==> config.mk <==
export PLATFORM = ihp-sg13g2
export DESIGN_NAME = sd_cmd_fsm_ctrl
export DESIGN_NICKNAME = d
export VERILOG_FILES = /design/src/rtl/sd_cmd_fsm_ctrl.sv
export SDC_FILE = /design/constraint.sdc
export NUM_CORES = 1
export LEC_CHECK = 0
export ABC_AREA = 1
export BUFFER_PORTS_ARGS = -buffer_cell sg13g2_buf_2
export CAP_MARGIN = 30
export CORE_MARGIN = 17
export CORE_UTILIZATION = 55
export CTS_BUF_LIST = sg13g2_buf_8
export CTS_CLUSTER_DIAMETER = 200
export CTS_CLUSTER_SIZE = 8
export DETAILED_ROUTE_END_ITERATION = 12
export HOLD_SLACK_MARGIN = 0.05
export PLACE_DENSITY = 0.9
export SYNTH_ARGS = -nofsm -noshare
export SYNTH_HDL_FRONTEND = slang
export SYNTH_SLANG_ARGS = --single-unit
==> constraint.sdc <==
create_clock -name in_sd_clk -period 1.2 [get_ports in_sd_clk]
set_clock_uncertainty 0.05 [all_clocks]
set_input_delay 0.06 -clock in_sd_clk [delete_from_list [all_inputs] [get_ports in_sd_clk]]
set_output_delay 0.06 -clock in_sd_clk [all_outputs]
set_load 0.02 [all_outputs]
==> src/rtl/sd_cmd_fsm_ctrl.sv <==
// sd_cmd_fsm_ctrl
// Command-path sequencer for the SD host. It owns the CMD state machine and the
// bit counters that drive the command send shift register. It also times the
// response (NCR) window and the post-command NCC gap.
// Optional feature: define SD_CMD_RESP_TIMEOUT_EN to enable the NCR response
// timeout. Without it, WAIT_RECEIVE holds until a start bit or a soft reset.
//
// state             | meaning
// IDLE         (0)  | waiting for in_cmd_start
// SEND         (1)  | 48 command bits shifted out, has_send_bit counts 0..47
// WAIT_RECEIVE (2)  | NCR window, looking for the response start bit
// RECEIVE      (3)  | response bits counted into has_receive_bit
// STOP         (4)  | NCC idle gap before returning to IDLE
// 5..7              | illegal, recover to IDLE on the next clock

module sd_cmd_fsm_ctrl #(
`ifdef SD_CMD_RESP_TIMEOUT_EN
    parameter int RESP_TIMEOUT = 64,
`endif
    parameter int NCC_CYCLES   = 8
) (
    input  logic       in_sd_clk,
    input  logic       hrst_n,
    input  logic       in_soft_reset,
    input  logic       in_cmd_start,
    input  logic [1:0] in_response_type,
    input  logic       in_sd_cmd_in,
    output logic [2:0] out_current_state,
    output logic [5:0] out_has_send_bit,
    output logic [7:0] out_has_receive_bit,
    output logic       out_cmd_busy,
    output logic       out_end_command,
    output logic       out_resp_timeout
);

    localparam logic [2:0] CMD_STATE_IDLE         = 3'd0;
    localparam logic [2:0] CMD_STATE_SEND         = 3'd1;
    localparam logic [2:0] CMD_STATE_WAIT_RECEIVE = 3'd2;
    localparam logic [2:0] CMD_STATE_RECEIVE      = 3'd3;
    localparam logic [2:0] CMD_STATE_STOP         = 3'd4;

    localparam logic [5:0] SEND_LAST     = 6'd47;
    localparam logic [7:0] RECV_LAST_48  = 8'd47;
    localparam logic [7:0] RECV_LAST_136 = 8'd135;

    localparam int               NCC_W    = (NCC_CYCLES > 1) ? $clog2(NCC_CYCLES) : 1;
    localparam logic [NCC_W-1:0] NCC_LAST = NCC_W'(NCC_CYCLES - 1);

    logic [2:0]       state_q;
    logic [2:0]       state_nxt;
    logic [1:0]       resp_type_q;
    logic [NCC_W-1:0] ncc_cnt_q;
    logic [7:0]       recv_last;
    logic             timeout_hit;

    assign out_current_state = state_q;

    // Only an explicit 136-bit request uses the long response; 11 behaves as 48-bit.
    assign recv_last = (resp_type_q == 2'b10) ? RECV_LAST_136 : RECV_LAST_48;

`ifdef SD_CMD_RESP_TIMEOUT_EN
    localparam int                WAIT_W    = (RESP_TIMEOUT > 1) ? $clog2(RESP_TIMEOUT) : 1;
    localparam logic [WAIT_W-1:0] WAIT_LAST = WAIT_W'(RESP_TIMEOUT - 1);

    logic [WAIT_W-1:0] wait_cnt_q;
    logic              resp_timeout_q;

    // A start bit seen on the last window cycle still wins over the timeout.
    assign timeout_hit      = (state_q == CMD_STATE_WAIT_RECEIVE) && in_sd_cmd_in &&
                              (wait_cnt_q == WAIT_LAST);
    assign out_resp_timeout = resp_timeout_q;

    // NCR window counter (restarts on each WAIT_RECEIVE entry) and sticky timeout flag
    always_ff @(posedge in_sd_clk or negedge hrst_n) begin
        if (!hrst_n) begin
            wait_cnt_q     <= '0;
            resp_timeout_q <= 1'b0;
        end else if (!in_soft_reset) begin
            wait_cnt_q     <= '0;
            resp_timeout_q <= 1'b0;
        end else begin
            if ((state_q == CMD_STATE_WAIT_RECEIVE) && (state_nxt == CMD_STATE_WAIT_RECEIVE))
                wait_cnt_q <= wait_cnt_q + 1'b1;
            else
                wait_cnt_q <= '0;

            if ((state_q == CMD_STATE_IDLE) && in_cmd_start)
                resp_timeout_q <= 1'b0;
            else if (timeout_hit)
                resp_timeout_q <= 1'b1;
        end
    end
`else
    assign timeout_hit      = 1'b0;
    assign out_resp_timeout = 1'b0;
`endif

    // Next-state decode
    always_comb begin
        state_nxt = state_q;
        case (state_q)
            CMD_STATE_IDLE: begin
                if (in_cmd_start)
                    state_nxt = CMD_STATE_SEND;
            end
            CMD_STATE_SEND: begin
                if (out_has_send_bit == SEND_LAST)
                    state_nxt = (resp_type_q == 2'b00) ? CMD_STATE_STOP : CMD_STATE_WAIT_RECEIVE;
            end
            CMD_STATE_WAIT_RECEIVE: begin
                if (!in_sd_cmd_in)
                    state_nxt = CMD_STATE_RECEIVE;
                else if (timeout_hit)
                    state_nxt = CMD_STATE_STOP;
            end
            CMD_STATE_RECEIVE: begin
                if (out_has_receive_bit == recv_last)
                    state_nxt = CMD_STATE_STOP;
            end
            CMD_STATE_STOP: begin
                if (ncc_cnt_q == NCC_LAST)
                    state_nxt = CMD_STATE_IDLE;
            end
            default: state_nxt = CMD_STATE_IDLE;
        endcase
    end

    // State register, bit counters and registered status outputs
    always_ff @(posedge in_sd_clk or negedge hrst_n) begin
        if (!hrst_n) begin
            state_q             <= CMD_STATE_IDLE;
            resp_type_q         <= 2'b00;
            ncc_cnt_q           <= '0;
            out_has_send_bit    <= '0;
            out_has_receive_bit <= '0;
            out_cmd_busy        <= 1'b0;
            out_end_command     <= 1'b0;
        end else if (!in_soft_reset) begin
            state_q             <= CMD_STATE_IDLE;
            resp_type_q         <= 2'b00;
            ncc_cnt_q           <= '0;
            out_has_send_bit    <= '0;
            out_has_receive_bit <= '0;
            out_cmd_busy        <= 1'b0;
            out_end_command     <= 1'b0;
        end else begin
            state_q         <= state_nxt;
            out_cmd_busy    <= (state_nxt != CMD_STATE_IDLE);
            out_end_command <= (state_q == CMD_STATE_STOP) && (state_nxt == CMD_STATE_IDLE);

            if ((state_q == CMD_STATE_STOP) && (state_nxt == CMD_STATE_STOP))
                ncc_cnt_q <= ncc_cnt_q + 1'b1;
            else
                ncc_cnt_q <= '0;

            case (state_q)
                CMD_STATE_IDLE: begin
                    if (in_cmd_start) begin
                        out_has_send_bit    <= '0;
                        out_has_receive_bit <= '0;
                        resp_type_q         <= in_response_type;
                    end
                end
                CMD_STATE_SEND: begin
                    if (out_has_send_bit != SEND_LAST)
                        out_has_send_bit <= out_has_send_bit + 1'b1;
                end
                CMD_STATE_WAIT_RECEIVE: begin
                    // The start bit itself is the first received bit.
                    if (state_nxt == CMD_STATE_RECEIVE)
                        out_has_receive_bit <= 8'd1;
                end
                CMD_STATE_RECEIVE: begin
                    if (out_has_receive_bit != recv_last)
                        out_has_receive_bit <= out_has_receive_bit + 1'b1;
                end
                default: ;
            endcase
        end
    end

endmodule
; Word-level counts from Yosys, hierarchy flattened
; Cells that the tools add are included.
; W data, S select, Z words.
[word_totals]
regBits = 24
input_bits = 7
output_inout_bits = 20
wordCells = 64
[classes]
addsub = 3
eq_ne = 20
muxes = 25
reduce_logical = 9
[ops]
columns = operator, count
row1 = $mux W8, 5
row2 = $mux W3, 9
row3 = $pmux W8 S3, 1
row4 = $mux W6, 3
row5 = $pmux W3 S5, 1
row6 = $ne A3 B3 Y1 const B, 4
row7 = $pmux W6 S2, 1
row8 = $eq A3 B2 Y1 const B, 3
row9 = $eq A3 B3 Y1 const B, 3
row10 = $add A8 B1 Y8 const B, 1
row11 = $eq A8 B8 Y1, 1
row12 = $ne A8 B8 Y1, 1
row13 = $add A6 B1 Y6 const B, 1
row14 = $eq A6 B6 Y1 const B, 1
row15 = $logic_not A3 Y1, 2
row16 = $mux W2, 3
row17 = $ne A6 B6 Y1 const B, 1
row18 = $ne A2 B1 Y1 const B, 2
row19 = $ne A4 B1 Y1 const B, 1
row20 = $reduce_and A4 Y1, 1
row21 = $add A3 B1 Y3 const B, 1
row22 = $eq A3 B1 Y1 const B, 1
row23 = $ne A3 B1 Y1 const B, 1
row24 = $reduce_and A3 Y1, 1
row25 = other kinds (6), 8

; Logic depth before layout (Yosys ltp)
; Gate-level depths: netlist of run 1.
[depth]
depth_word = 9
depth_mapped = 11

; Least setup slack after synthesis of run 1
; No wires, ideal clock.
[synth_path]
kind = flip-flop to flip-flop
startpoint = register out_has_receive_bit[0]
endpoint = register out_has_receive_bit[5]
arrival_time_ns = 0.903
t_required_ns = 1.031
slack_ns = 0.128
path_stages_with_launch = 9
n_path_buf = 1
synth_period_minus_slack_ns = 1.072
path_cell_list = dfrbpq_1 > nand3_1 > nor2_2 > nand4_1 > nand3_1 > buf_8 > nand2_2 > nand2_1 > nand2_1
[synth_via]
elab_chain_cells = 6
word_cells_on_any_way = 12
[synth_lines]
columns = item, line_no
row1 = start: declaration, 30  ; output logic [7:0] out_has_receive_bit,
row2 = start signal: assignment, 175  ; out_has_receive_bit <= out_has_receive_bit + 1'b1;
row3 = $eq A8 B8 Y1, 117  ; if (out_has_receive_bit == recv_last)
row4 = $mux W3, 117
row5 = $pmux W3 S5, 101  ; case (state_q)
row6 = $eq A3 B2 Y1, 170  ; if (state_nxt == CMD_STATE_RECEIVE)
row7 = $ne A3 B3 Y1 (no line), -
row8 = $reduce_and A4 Y1 (no line), -
; Several ways; a longest one is shown, not always the timed one. The select of a mux whose other input is x is not followed.
; A chain may end at the register's enable or synchronous reset.

; Final worst setup path of run 1
[layout_path]
startpoint = register state_q[2], in the netlist out_current_state[2]
endpoint = register out_has_receive_bit[4]
[layout_via]
elab_chain_cells = 5
word_cells_on_any_way = 19
[layout_lines]
columns = item, line_no
row1 = start: declaration, 49  ; logic [2:0] state_q;
row2 = start signal: assignment, 147  ; state_q <= state_nxt;
row3 = $eq A3 B3 Y1 (tied with other cells), 101
row4 = $pmux W3 S5, 101
row5 = $eq A3 B2 Y1, 170
row6 = $ne A3 B3 Y1 (no line), -
row7 = $reduce_and A4 Y1 (no line), -
; Several ways; a longest one is shown, not always the timed one.

==> reports/summary.txt, run 1 <==
syn nets -> 190
DIE HEIGHT -> 101 um
max-fanout violation count -> 0
clk sinks -> 24
HPWL after detailed placement -> 3380 um
CP arrival -> 1.12 ns
drt drc -> 0
core area -> 4290 um2
cells after synthesis -> 183
PortBufs -> 25
Fillers -> 216
initial antenna violation count -> 0
sequential fraction of the synthesis area -> 47.6%
Final Wtd Congestion -> 0.474
pwr/cell area -> 607 nW/um2
status -> complete, no violations
RSZ-0062 raised after global routing -> true
first-pass GRT wire length -> 7340 um
R2R setup slack -> 0.05 ns
Initial Util -> 57.6%
WS Path Type -> reg2reg
Tcrit/Tclk final -> 95.9%
H-tree depth -> 2
Num CTS Buffers -> 5
max-cap violation count -> 0
hold slack -> 0.0600 ns
Synth Warn # -> 1
flops & latches, synth -> 24
Final Instance Count excl. Fillers -> 230
P_leak -> 0.0976 uW
TritonCTS clock tree -> done
commonest cells after routing, fill and taps aside -> nand2_1, inv_1, buf_2, nor2_1, buf_1
reg2reg start -> out_current_state[2]$_DFF_PN0_
Final Hold Vio Count -> 0
final-stage net count -> 239
Row Count -> 17
dpl cells -> 214
layout cell share with drive strength beyond 1 -> 26.1%
Ports -> 27
Max stage delay cell, worst path -> dfrbpq_2
post-route ant nets -> 0
synthesized area -> 2470 um2
vias in the first global route -> 1240
Worst EP required -> 1.17 ns
worst setup path startpoint -> out_current_state[2]$_DFF_PN0_
pin count of the biggest net entering global routing -> 9
slowest cell delay on critical path -> 0.20 ns
via count -> 1298
commonest non-fill, non-tap cell in the layout -> nand2_1
via/cell ratio -> 5.64
worst hold start -> in_response_type[0]
Rel. slew slack -> 90.8%
Well Taps -> 0
Peak VDD IR -> 0.00465 V
Synth Area per Inst -> 13.5 um2
CTS max path bufs -> 2
Unique masters post-synth -> 21
worst skew pair latency -> 0.14 ns
worst-path cell chain -> nor2_2 > nand2_2 > nor2_2 > nor2_1 > nand3_1 > nand3_1 > buf_4 > nand2_2 > nand2_1 > nand2_1
Setup-failing EPs final -> 0
ANT cells -> 0
Max Clk Rate -> 869 MHz
register clock-pin slew on the reported worst setup and hold paths -> 0.03 ns
synth-to-layout area growth -> 19.7%
post-layout util -> 68.9%
WL final -> 4410 um
wire per inst -> 19.2 um
Starting DRT DRC Count -> 145
worst-path maximum fanout -> 8
clk root buf -> buf_8
DRT Pass-1 Iters -> 4
Overall Global Routing Usage -> 6.34%
crit path time final -> 1.15 ns
Worst Hold Class -> in2reg
GRT overflow -> 0
crit start category -> register
die width -> 101 um
Die ar. -> 10200 um2
Critical Path Sink Type -> register
Final Power -> 1800 uW
max-slew violation count -> 0
Slew @ Worst Pin -> 0.230 ns
## area by class of cell
cell class	count	area [um2]	share of cell area [%]
flip-flops and latches	24	1190	40.2
clock buffers	5	118	3.99
repair buffers	46	396	13.4
multi-input cells	124	1070	36.3
tie cells	1	7.26	0.246
inverters	30	174	5.89
## worst max-delay path, delay by kind of cell (launching register included)
| kind | cells | cell delay, ns |
|---|---|---|
| buf+inv | 1 | 0.13 |
| simple gates | 9 | 0.66 |
| flops | 1 | 0.20 |
## cell usage after synthesis
master | number | area share [%]
o21ai_1 | 8 | 2.9
inv_2 | 2 | 0.59
nor2b_1 | 1 | 0.37
nand2_1 | 32 | 9.4
nand2_2 | 7 | 3.1
nor2_2 | 8 | 3.5
buf_1 | 3 | 0.88
nand3_1 | 18 | 6.6
inv_1 | 27 | 6.0
buf_8 | 1 | 0.96
tielo | 1 | 0.29
nand2b_1 | 1 | 0.37
nand4_1 | 3 | 1.3
and2_1 | 2 | 0.73
dfrbpq_1 | 24 | 48
nor3_1 | 5 | 1.8
nor3_2 | 1 | 0.66
inv_4 | 1 | 0.44
nor2_1 | 23 | 6.8
a21oi_1 | 14 | 5.1
nor2b_2 | 1 | 0.51
## final timing paths
kind	endpoint	depth (start not counted)
worst max-delay path	out_has_receive_bit[4]$_DFFE_PN0P_	10
worst min-delay path	resp_type_q[0]$_DFFE_PN0P_	3
worst max register to register	out_has_receive_bit[4]$_DFFE_PN0P_	10
worst min register to register	ncc_cnt_q[0]$_DFF_PN0_	1
max in group asynchronous	out_has_receive_bit[0]$_DFFE_PN0P_	2
min in group asynchronous	out_current_state[0]$_DFF_PN0_	1
## flip-flops by register name (all words and copies together), names as in the netlist
| register | cells |
|---|---|
| out_current_state | 3 |
| out_has_receive_bit | 8 |
| out_has_send_bit | 6 |
| resp_type_q | 2 |
| out_end_command | 1 |
| ncc_cnt_q | 3 |
| out_cmd_busy | 1 |
## cell families after synthesis
family	Yosys count	share of synthesized area [%]
compound gates	22	8.08
buf+inv	34	8.82
other cells	1	0.294
flops	24	47.6
simple gates	102	35.2
## power by group
| group | internal (uW) | switching [uW] |
|---|---|---|
| logic | 60.1 | 96.7 |
| registers | 1130 | 17.3 |
| clock network | 307 | 184 |
| total | 1500 | 298 |
## what timing repair did
action / CTS / global route
gates resized for setup: 1 / 9
setup buffers: 0 / 10
setup endpoints to repair: 1 / 12
pin swaps: 1 / 7
hold buffers: 1 / 0
endpoints found under the hold margin: 1 / 0
## per-stage QoR
| stage | setup slack, ns | setup TNS (ns) | area, um2 |
|---|---|---|---|
| after floorplan | 0.128 | 0 | 2470 |
| after global placement | 0.100 | 0 | 2730 |
| after detailed placement | 0.000527 | 0 | 2730 |
| after CTS | 0.00477 | 0 | 2860 |
| after global routing | -0.0353 | -0.0752 | 2960 |
| final | 0.0497 | 0 | 2960 |
## routing by layer
layer | global-route usage [%] | vias to the layer above | wire, um
Metal4 | 0 | 0 | 138
Metal3 | 9.37 | 33 | 1860
Metal5 | 0 | - | 0
Metal2 | 17.1 | 573 | 2420
Metal1 | - | 692 | -
(Power assumes the default switching activity.)
==> inputs of run 2 (changes only) <==
Settings changed: CORE_MARGIN 17 to 35, CORE_UTILIZATION 55 to 57, PLACE_DENSITY 0.9 to 0.93.
==> run 2 against run 1 <==
Sequential share of layout area is 0.18 points higher. Hold slack better by 0.0029 ns. Wire length is 8.6% higher. Utilization is 4.6 points higher. Final cell count is 1.3% lower. First-iteration DRC count is 74% lower. Fmax is 2.0% higher. Flip-flop and latch count stayed put. Register-to-register slack better by 0.02 ns. Global-route usage is 2.6 points lower.
==> reports/summary.txt, run 2 (synthesis results as in run 1) <==
via/cell ratio -> 5.40 (was 5.64)
Die ar. -> 18400 um2 (was 10200 um2)
slowest cell delay on critical path -> 0.25 ns (was 0.20 ns)
Final Hold Vio Count -> 0 (unchanged)
DIE HEIGHT -> 136 um (was 101 um)
wire per inst -> 21.1 um (was 19.2 um)
Well Taps -> 0 (unchanged)
ANT cells -> 0 (unchanged)
final-stage net count -> 236 (was 239)
Final Wtd Congestion -> 0.498 (was 0.474)
Tcrit/Tclk final -> 94.0% (was 95.9%)
Design Area, Final -> 2920 um2 (was 2960 um2)
hold slack -> 0.0630 ns (was 0.0600 ns)
via count -> 1225 (was 1298)
H-tree depth -> 2 (unchanged)
first-pass GRT wire length -> 7470 um (was 7340 um)
CP arrival -> 1.10 ns (was 1.12 ns)
WL final -> 4790 um (was 4410 um)
most flop-heavy register -> out_has_receive_bit (unchanged)
P_leak -> 0.0812 uW (was 0.0976 uW)
Setup-failing EPs final -> 0 (unchanged)
worst-path maximum fanout -> 7 (was 8)
Initial Util -> 62.1% (was 57.6%)
PortBufs -> 25 (unchanged)
delay-heaviest family, CP -> simple AND/OR/NAND/NOR gates (unchanged)
Num CTS Buffers -> 5 (unchanged)
layout cell share with drive strength beyond 1 -> 23.8% (was 26.1%)
max-slew violation count -> 0 (unchanged)
DRT Pass-1 Iters -> 4 (unchanged)
crit path time final -> 1.13 ns (was 1.15 ns)
Worst EP required -> 1.18 ns (was 1.17 ns)
worst skew pair latency -> 0.14 ns (about the same)
Max Clk Rate -> 887 MHz (was 869 MHz)
Ports -> 27 (unchanged)
pin count of the biggest net entering global routing -> 9 (unchanged)
Final Power -> 1790 uW (was 1800 uW)
post-route ant nets -> 0 (unchanged)
WS Path Type -> reg2reg (unchanged)
commonest cells after routing, fill and taps aside -> nand2_1, inv_1, buf_2, nor2_1, dfrbpq_1 (was nand2_1, inv_1, buf_2, nor2_1, buf_1)
core area -> 3980 um2 (was 4290 um2)
clk root buf -> buf_8 (unchanged)
drt drc -> 0 (unchanged)
GRT overflow -> 0 (unchanged)
CP bufs+invs -> 1 (unchanged)
Rel. slew slack -> 90.9% (was 90.8%)
vias in the first global route -> 1215 (was 1240)
clk sinks -> 24 (unchanged)
initial antenna violation count -> 0 (unchanged)
HPWL after detailed placement -> 3850 um (was 3380 um)
Overall Global Routing Usage -> 3.71% (was 6.34%)
max-fanout violation count -> 0 (unchanged)
Row Count -> 16 (was 17)
crit start category -> register (unchanged)
max reg flops -> 8 (unchanged)
CP most frequent cell -> nand2_1
Worst Hold Class -> in2reg (unchanged)
status -> complete, no violations (unchanged)
worst-path cell chain -> nand2_1 > nor2_1 > nand4_1 > nand3_1 > buf_2 > nand2_2 > nand2_1 > nand2_1 (was nor2_2 > nand2_2 > nor2_2 > nor2_1 > nand3_1 > nand3_1 > buf_4 > nand2_2 > nand2_1 > nand2_1)
commonest non-fill, non-tap cell in the layout -> nand2_1 (unchanged)
Slew @ Worst Pin -> 0.229 ns (was 0.230 ns)
CTS max path bufs -> 2 (unchanged)
top flop regs -> out_has_receive_bit: 8 flops, out_has_send_bit: 6 flops (unchanged)
pwr/cell area -> 611 nW/um2 (was 607 nW/um2)
synth-to-layout area growth -> 18.4% (was 19.7%)
Fillers -> 192 (was 216)
Critical Path Sink Type -> register (unchanged)
register clock-pin slew on the reported worst setup and hold paths -> 0.03 ns (about the same)
TritonCTS clock tree -> done (unchanged)
max-cap violation count -> 0 (unchanged)
die width -> 136 um (was 101 um)
Starting DRT DRC Count -> 38 (was 145)
Placement Cell Area -> 2740 um2 (was 2730 um2)
Max stage delay cell, worst path -> dfrbpq_1 (was dfrbpq_2)
Peak VDD IR -> 0.0110 V (was 0.00465 V)
## run 2: cell count changes in the layout (fill, tap and decap cells not counted), sizes merged
cell,before,now
dlygate4sd3,1,2
buf,50,46
## run 2: tightest hold or removal path, delay by kind of cell
family	cells	cell delay, ns
buf+inv	1	0.08
simple gates	2	0.08
## run 2: stage by stage
stage / worst slack [ns] / instances / TNS [ns] / utilization, %
2_1_floorplan: 0.128 / 183 / 0 / -
3_3_place_gp: 0.0974 / 216 / 0 / 68.8
3_5_place_dp: 0.0443 / 216 / 0 / 68.8
4_1_cts: 0.0309 / 223 / 0 / 72.6
5_1_grt: -0.0216 / 227 / -0.0624 / 73.5
6_report: 0.0726 / 227 / 0 / 73.5
## run 2: worst paths after layout
check | startpoint | endpoint | slack, ns | cells past startpoint
worst max register to register | out_current_state[1]$_DFF_PN0_ | out_has_receive_bit[5]$_DFFE_PN0P_ | 0.07 | 8
min in group asynchronous | hrst_n | out_current_state[0]$_DFF_PN0_ | 0.10 | 1
worst min register to register | ncc_cnt_q[0]$_DFF_PN0_ | ncc_cnt_q[0]$_DFF_PN0_ | 0.22 | 1
worst max-delay path | out_current_state[1]$_DFF_PN0_ | out_has_receive_bit[5]$_DFFE_PN0P_ | 0.07 | 8
worst min-delay path | in_soft_reset | out_has_receive_bit[0]$_DFFE_PN0P_ | 0.06 | 3
max in group asynchronous | hrst_n | resp_type_q[0]$_DFFE_PN0P_ | 0.70 | 2
## run 2: final cells by class
cell class              count  area, um2  share of cell area (%)
multi-input cells         124       1070                    36.5
tie cells                   1       7.26                   0.248
repair buffers             43        377                    12.9
clock buffers               5        118                    4.03
flip-flops and latches     24       1180                    40.4
inverters                  30        172                    5.89
## run 2: report_power, final
part | total, uW | switching (uW) | internal, uW
Combinational | 146 | 92.5 | 53.7
Sequential | 1150 | 19.5 | 1130
Clock | 494 | 187 | 307
Total | 1790 | 299 | 1490
## run 2: repair_timing
item                                    4_1_cts  5_1_grt
gates resized for setup                       0        4
setup buffers                                 0        4
endpoints found under the setup margin        0       11
hold endpoints to repair                      2        0
hold buffers                                  2        0
## run 2: routing by layer
| layer | share of wire (%) | GRT usage (%) | vias to the layer above | routed length, um |
|---|---|---|---|---|
| Metal1 | - | - | 686 | - |
| Metal2 | 55 | 9.33 | 506 | 2630 |
| Metal3 | 42 | 5.88 | 33 | 2020 |
| Metal4 | 2.8 | 0 | 0 | 135 |
| Metal5 | 0 | 0 | - | 0 |
==> inputs of run 3 (changes only) <==
Settings changed: PLACE_DENSITY 0.93 to 0.83.
==> run 3 against run 2 <==
Largest power group unchanged. Setup slack got worse by 0.0056 ns. Register-to-register slack hardly changed. Count of clock-buffer cells in the layout is the same. Sequential share of layout area shrank 0.42 points. Die area unchanged. Non-clock buffer count increased by 5. Total power up 0.35%. Critical path type unchanged.
==> reports/summary.txt, run 3 (synthesis results as in run 1) <==
status -> complete, no violations (unchanged)
die width -> 136 um (unchanged)
vias in the first global route -> 1242 (was 1215)
worst skew pair latency -> 0.14 ns (about the same)
worst-path maximum fanout -> 6 (was 7)
P_leak -> 0.0764 uW (was 0.0812 uW)
GRT overflow -> 0 (unchanged)
Worst EP required -> 1.17 ns (was 1.18 ns)
HPWL after detailed placement -> 4020 um (was 3850 um)
crit start category -> register (unchanged)
Slew @ Worst Pin -> 0.225 ns (was 0.229 ns)
TritonCTS clock tree -> done (unchanged)
Initial Util -> 62.1% (unchanged)
WS Path Type -> reg2reg (unchanged)
ANT cells -> 0 (unchanged)
most flop-heavy register -> out_has_receive_bit (unchanged)
Peak VDD IR -> 0.00587 V (was 0.0110 V)
via count -> 1292 (was 1225)
clk root buf -> buf_8 (unchanged)
pin count of the biggest net entering global routing -> 9 (unchanged)
core area -> 3980 um2 (unchanged)
max-slew violation count -> 0 (unchanged)
crit path time final -> 1.13 ns (about the same)
multi-input logic area -> 1090 um2 (was 1070 um2)
max reg flops -> 8 (unchanged)
Well Taps -> 0 (unchanged)
H-tree depth -> 2 (unchanged)
post-route ant nets -> 0 (unchanged)
first-pass GRT wire length -> 7670 um (was 7470 um)
synth-to-layout area growth -> 20.8% (was 18.4%)
Setup-failing EPs final -> 0 (unchanged)
Num CTS Buffers -> 5 (unchanged)
PnR worst setup slack -> 0.0670 ns (was 0.0726 ns)
DRT Pass-1 Iters -> 4 (unchanged)
max-cap violation count -> 0 (unchanged)
Row Count -> 16 (unchanged)
drt drc -> 0 (unchanged)
commonest cells after routing, fill and taps aside -> nand2_1, inv_1, buf_2, nor2_1, buf_1 (was nand2_1, inv_1, buf_2, nor2_1, dfrbpq_1)
WL final -> 5130 um (was 4790 um)
Overall Global Routing Usage -> 3.74% (was 3.71%)
pre-CTS setup slack -> 0.0324 ns (was 0.0443 ns)
via/cell ratio -> 5.57 (was 5.40)
commonest non-fill, non-tap cell in the layout -> nand2_1 (unchanged)
clk sinks -> 24 (unchanged)
Tcrit/Tclk final -> 94.4% (was 94.0%)
CP arrival -> 1.11 ns (was 1.10 ns)
PortBufs -> 25 (unchanged)
Final Hold Vio Count -> 0 (unchanged)
Rel. slew slack -> 91.0% (was 90.9%)
initial antenna violation count -> 0 (unchanged)
CTS max path bufs -> 2 (unchanged)
Fillers -> 195 (was 192)
Max Clk Rate -> 883 MHz (was 887 MHz)
pwr/cell area -> 602 nW/um2 (was 611 nW/um2)
Final Wtd Congestion -> 0.491 (was 0.498)
Die ar. -> 18400 um2 (unchanged)
Critical Path Sink Type -> register (unchanged)
top flop regs -> out_has_receive_bit: 8 flops, out_has_send_bit: 6 flops (unchanged)
layout cell share with drive strength beyond 1 -> 28.4% (was 23.8%)
hold slack -> 0.0600 ns (was 0.0630 ns)
Reg area -> 1190 um2 (was 1180 um2)
Starting DRT DRC Count -> 80 (was 38)
DIE HEIGHT -> 136 um (unchanged)
Ports -> 27 (unchanged)
Worst Hold Class -> in2async (was in2reg)
wire per inst -> 22.1 um (was 21.1 um)
final-stage net count -> 241 (was 236)
max-fanout violation count -> 0 (unchanged)
register clock-pin slew on the reported worst setup and hold paths -> 0.03 ns (about the same)
==> run 3: routing by layer <==
layer   routed length [um]  global-route usage [%]
Metal4                 262                       0
Metal5                   0                       0
Metal2                2720                    9.46
Metal3                2150                    5.90
==> run 3: layout make-up <==
type | instances | area share, %
sequential | 24 | 40.0
timing repair buffer | 48 | 13.6
clock buffer | 5 | 3.95
multi-input combinational | 124 | 36.4
tie | 1 | 0.243
inverter | 30 | 5.84
==> run 3: metrics by stage <==
| stage | total power (uW) | std cells | area [um2] | utilization [%] | setup TNS [ns] |
|---|---|---|---|---|---|
| 2_1_floorplan | 1240 | 183 | 2470 | - | 0 |
| 3_3_place_gp | 1290 | 214 | 2720 | 68.5 | 0 |
| 3_5_place_dp | 1300 | 214 | 2720 | 68.5 | 0 |
| 4_1_cts | 1790 | 220 | 2860 | 71.9 | 0 |
| 5_1_grt | 1860 | 232 | 2980 | 75.0 | -0.138 |
| 6_report | 1790 | 232 | 2980 | 75.0 | 0 |
==> run 3: power breakdown <==
group	switching, uW	internal, uW
clock network	183	307
registers	13.6	1130
logic	101	58.4
total	298	1500
==> run 3: worst paths after layout <==
path	end	startpoint	cells past startpoint	slack, ns
max	out_has_receive_bit[4]$_DFFE_PN0P_	out_has_send_bit[1]$_DFFE_PN0P_	10	0.07
min	out_current_state[2]$_DFF_PN0_	hrst_n	1	0.06
max reg2reg	out_has_receive_bit[4]$_DFFE_PN0P_	out_has_send_bit[1]$_DFFE_PN0P_	10	0.07
min reg2reg	ncc_cnt_q[0]$_DFF_PN0_	ncc_cnt_q[0]$_DFF_PN0_	1	0.22
max in group asynchronous	out_has_receive_bit[6]$_DFFE_PN0P_	hrst_n	2	0.75
min in group in_sd_clk	resp_type_q[0]$_DFFE_PN0P_	in_response_type[0]	3	0.06
==> run 3: what timing repair did <==
item | CTS | global route
endpoints found under the hold margin | 1 | 0
resized for setup | 0 | 16
setup buffers | 0 | 12
hold buffers | 1 | 0
setup endpoints to repair | 0 | 8
==> run 3: worst max-delay path, cell delays in order, from the launching register on <==
cell      delay (ns)
dfrbpq_2        0.19
nand2_2         0.07
nor2b_2         0.08
nand3_1         0.12
nand2_2         0.07
nand3_1         0.07
nand3_1         0.07
buf_2           0.12
nand2_2         0.08
nand2_1         0.05
nand2_1         0.04
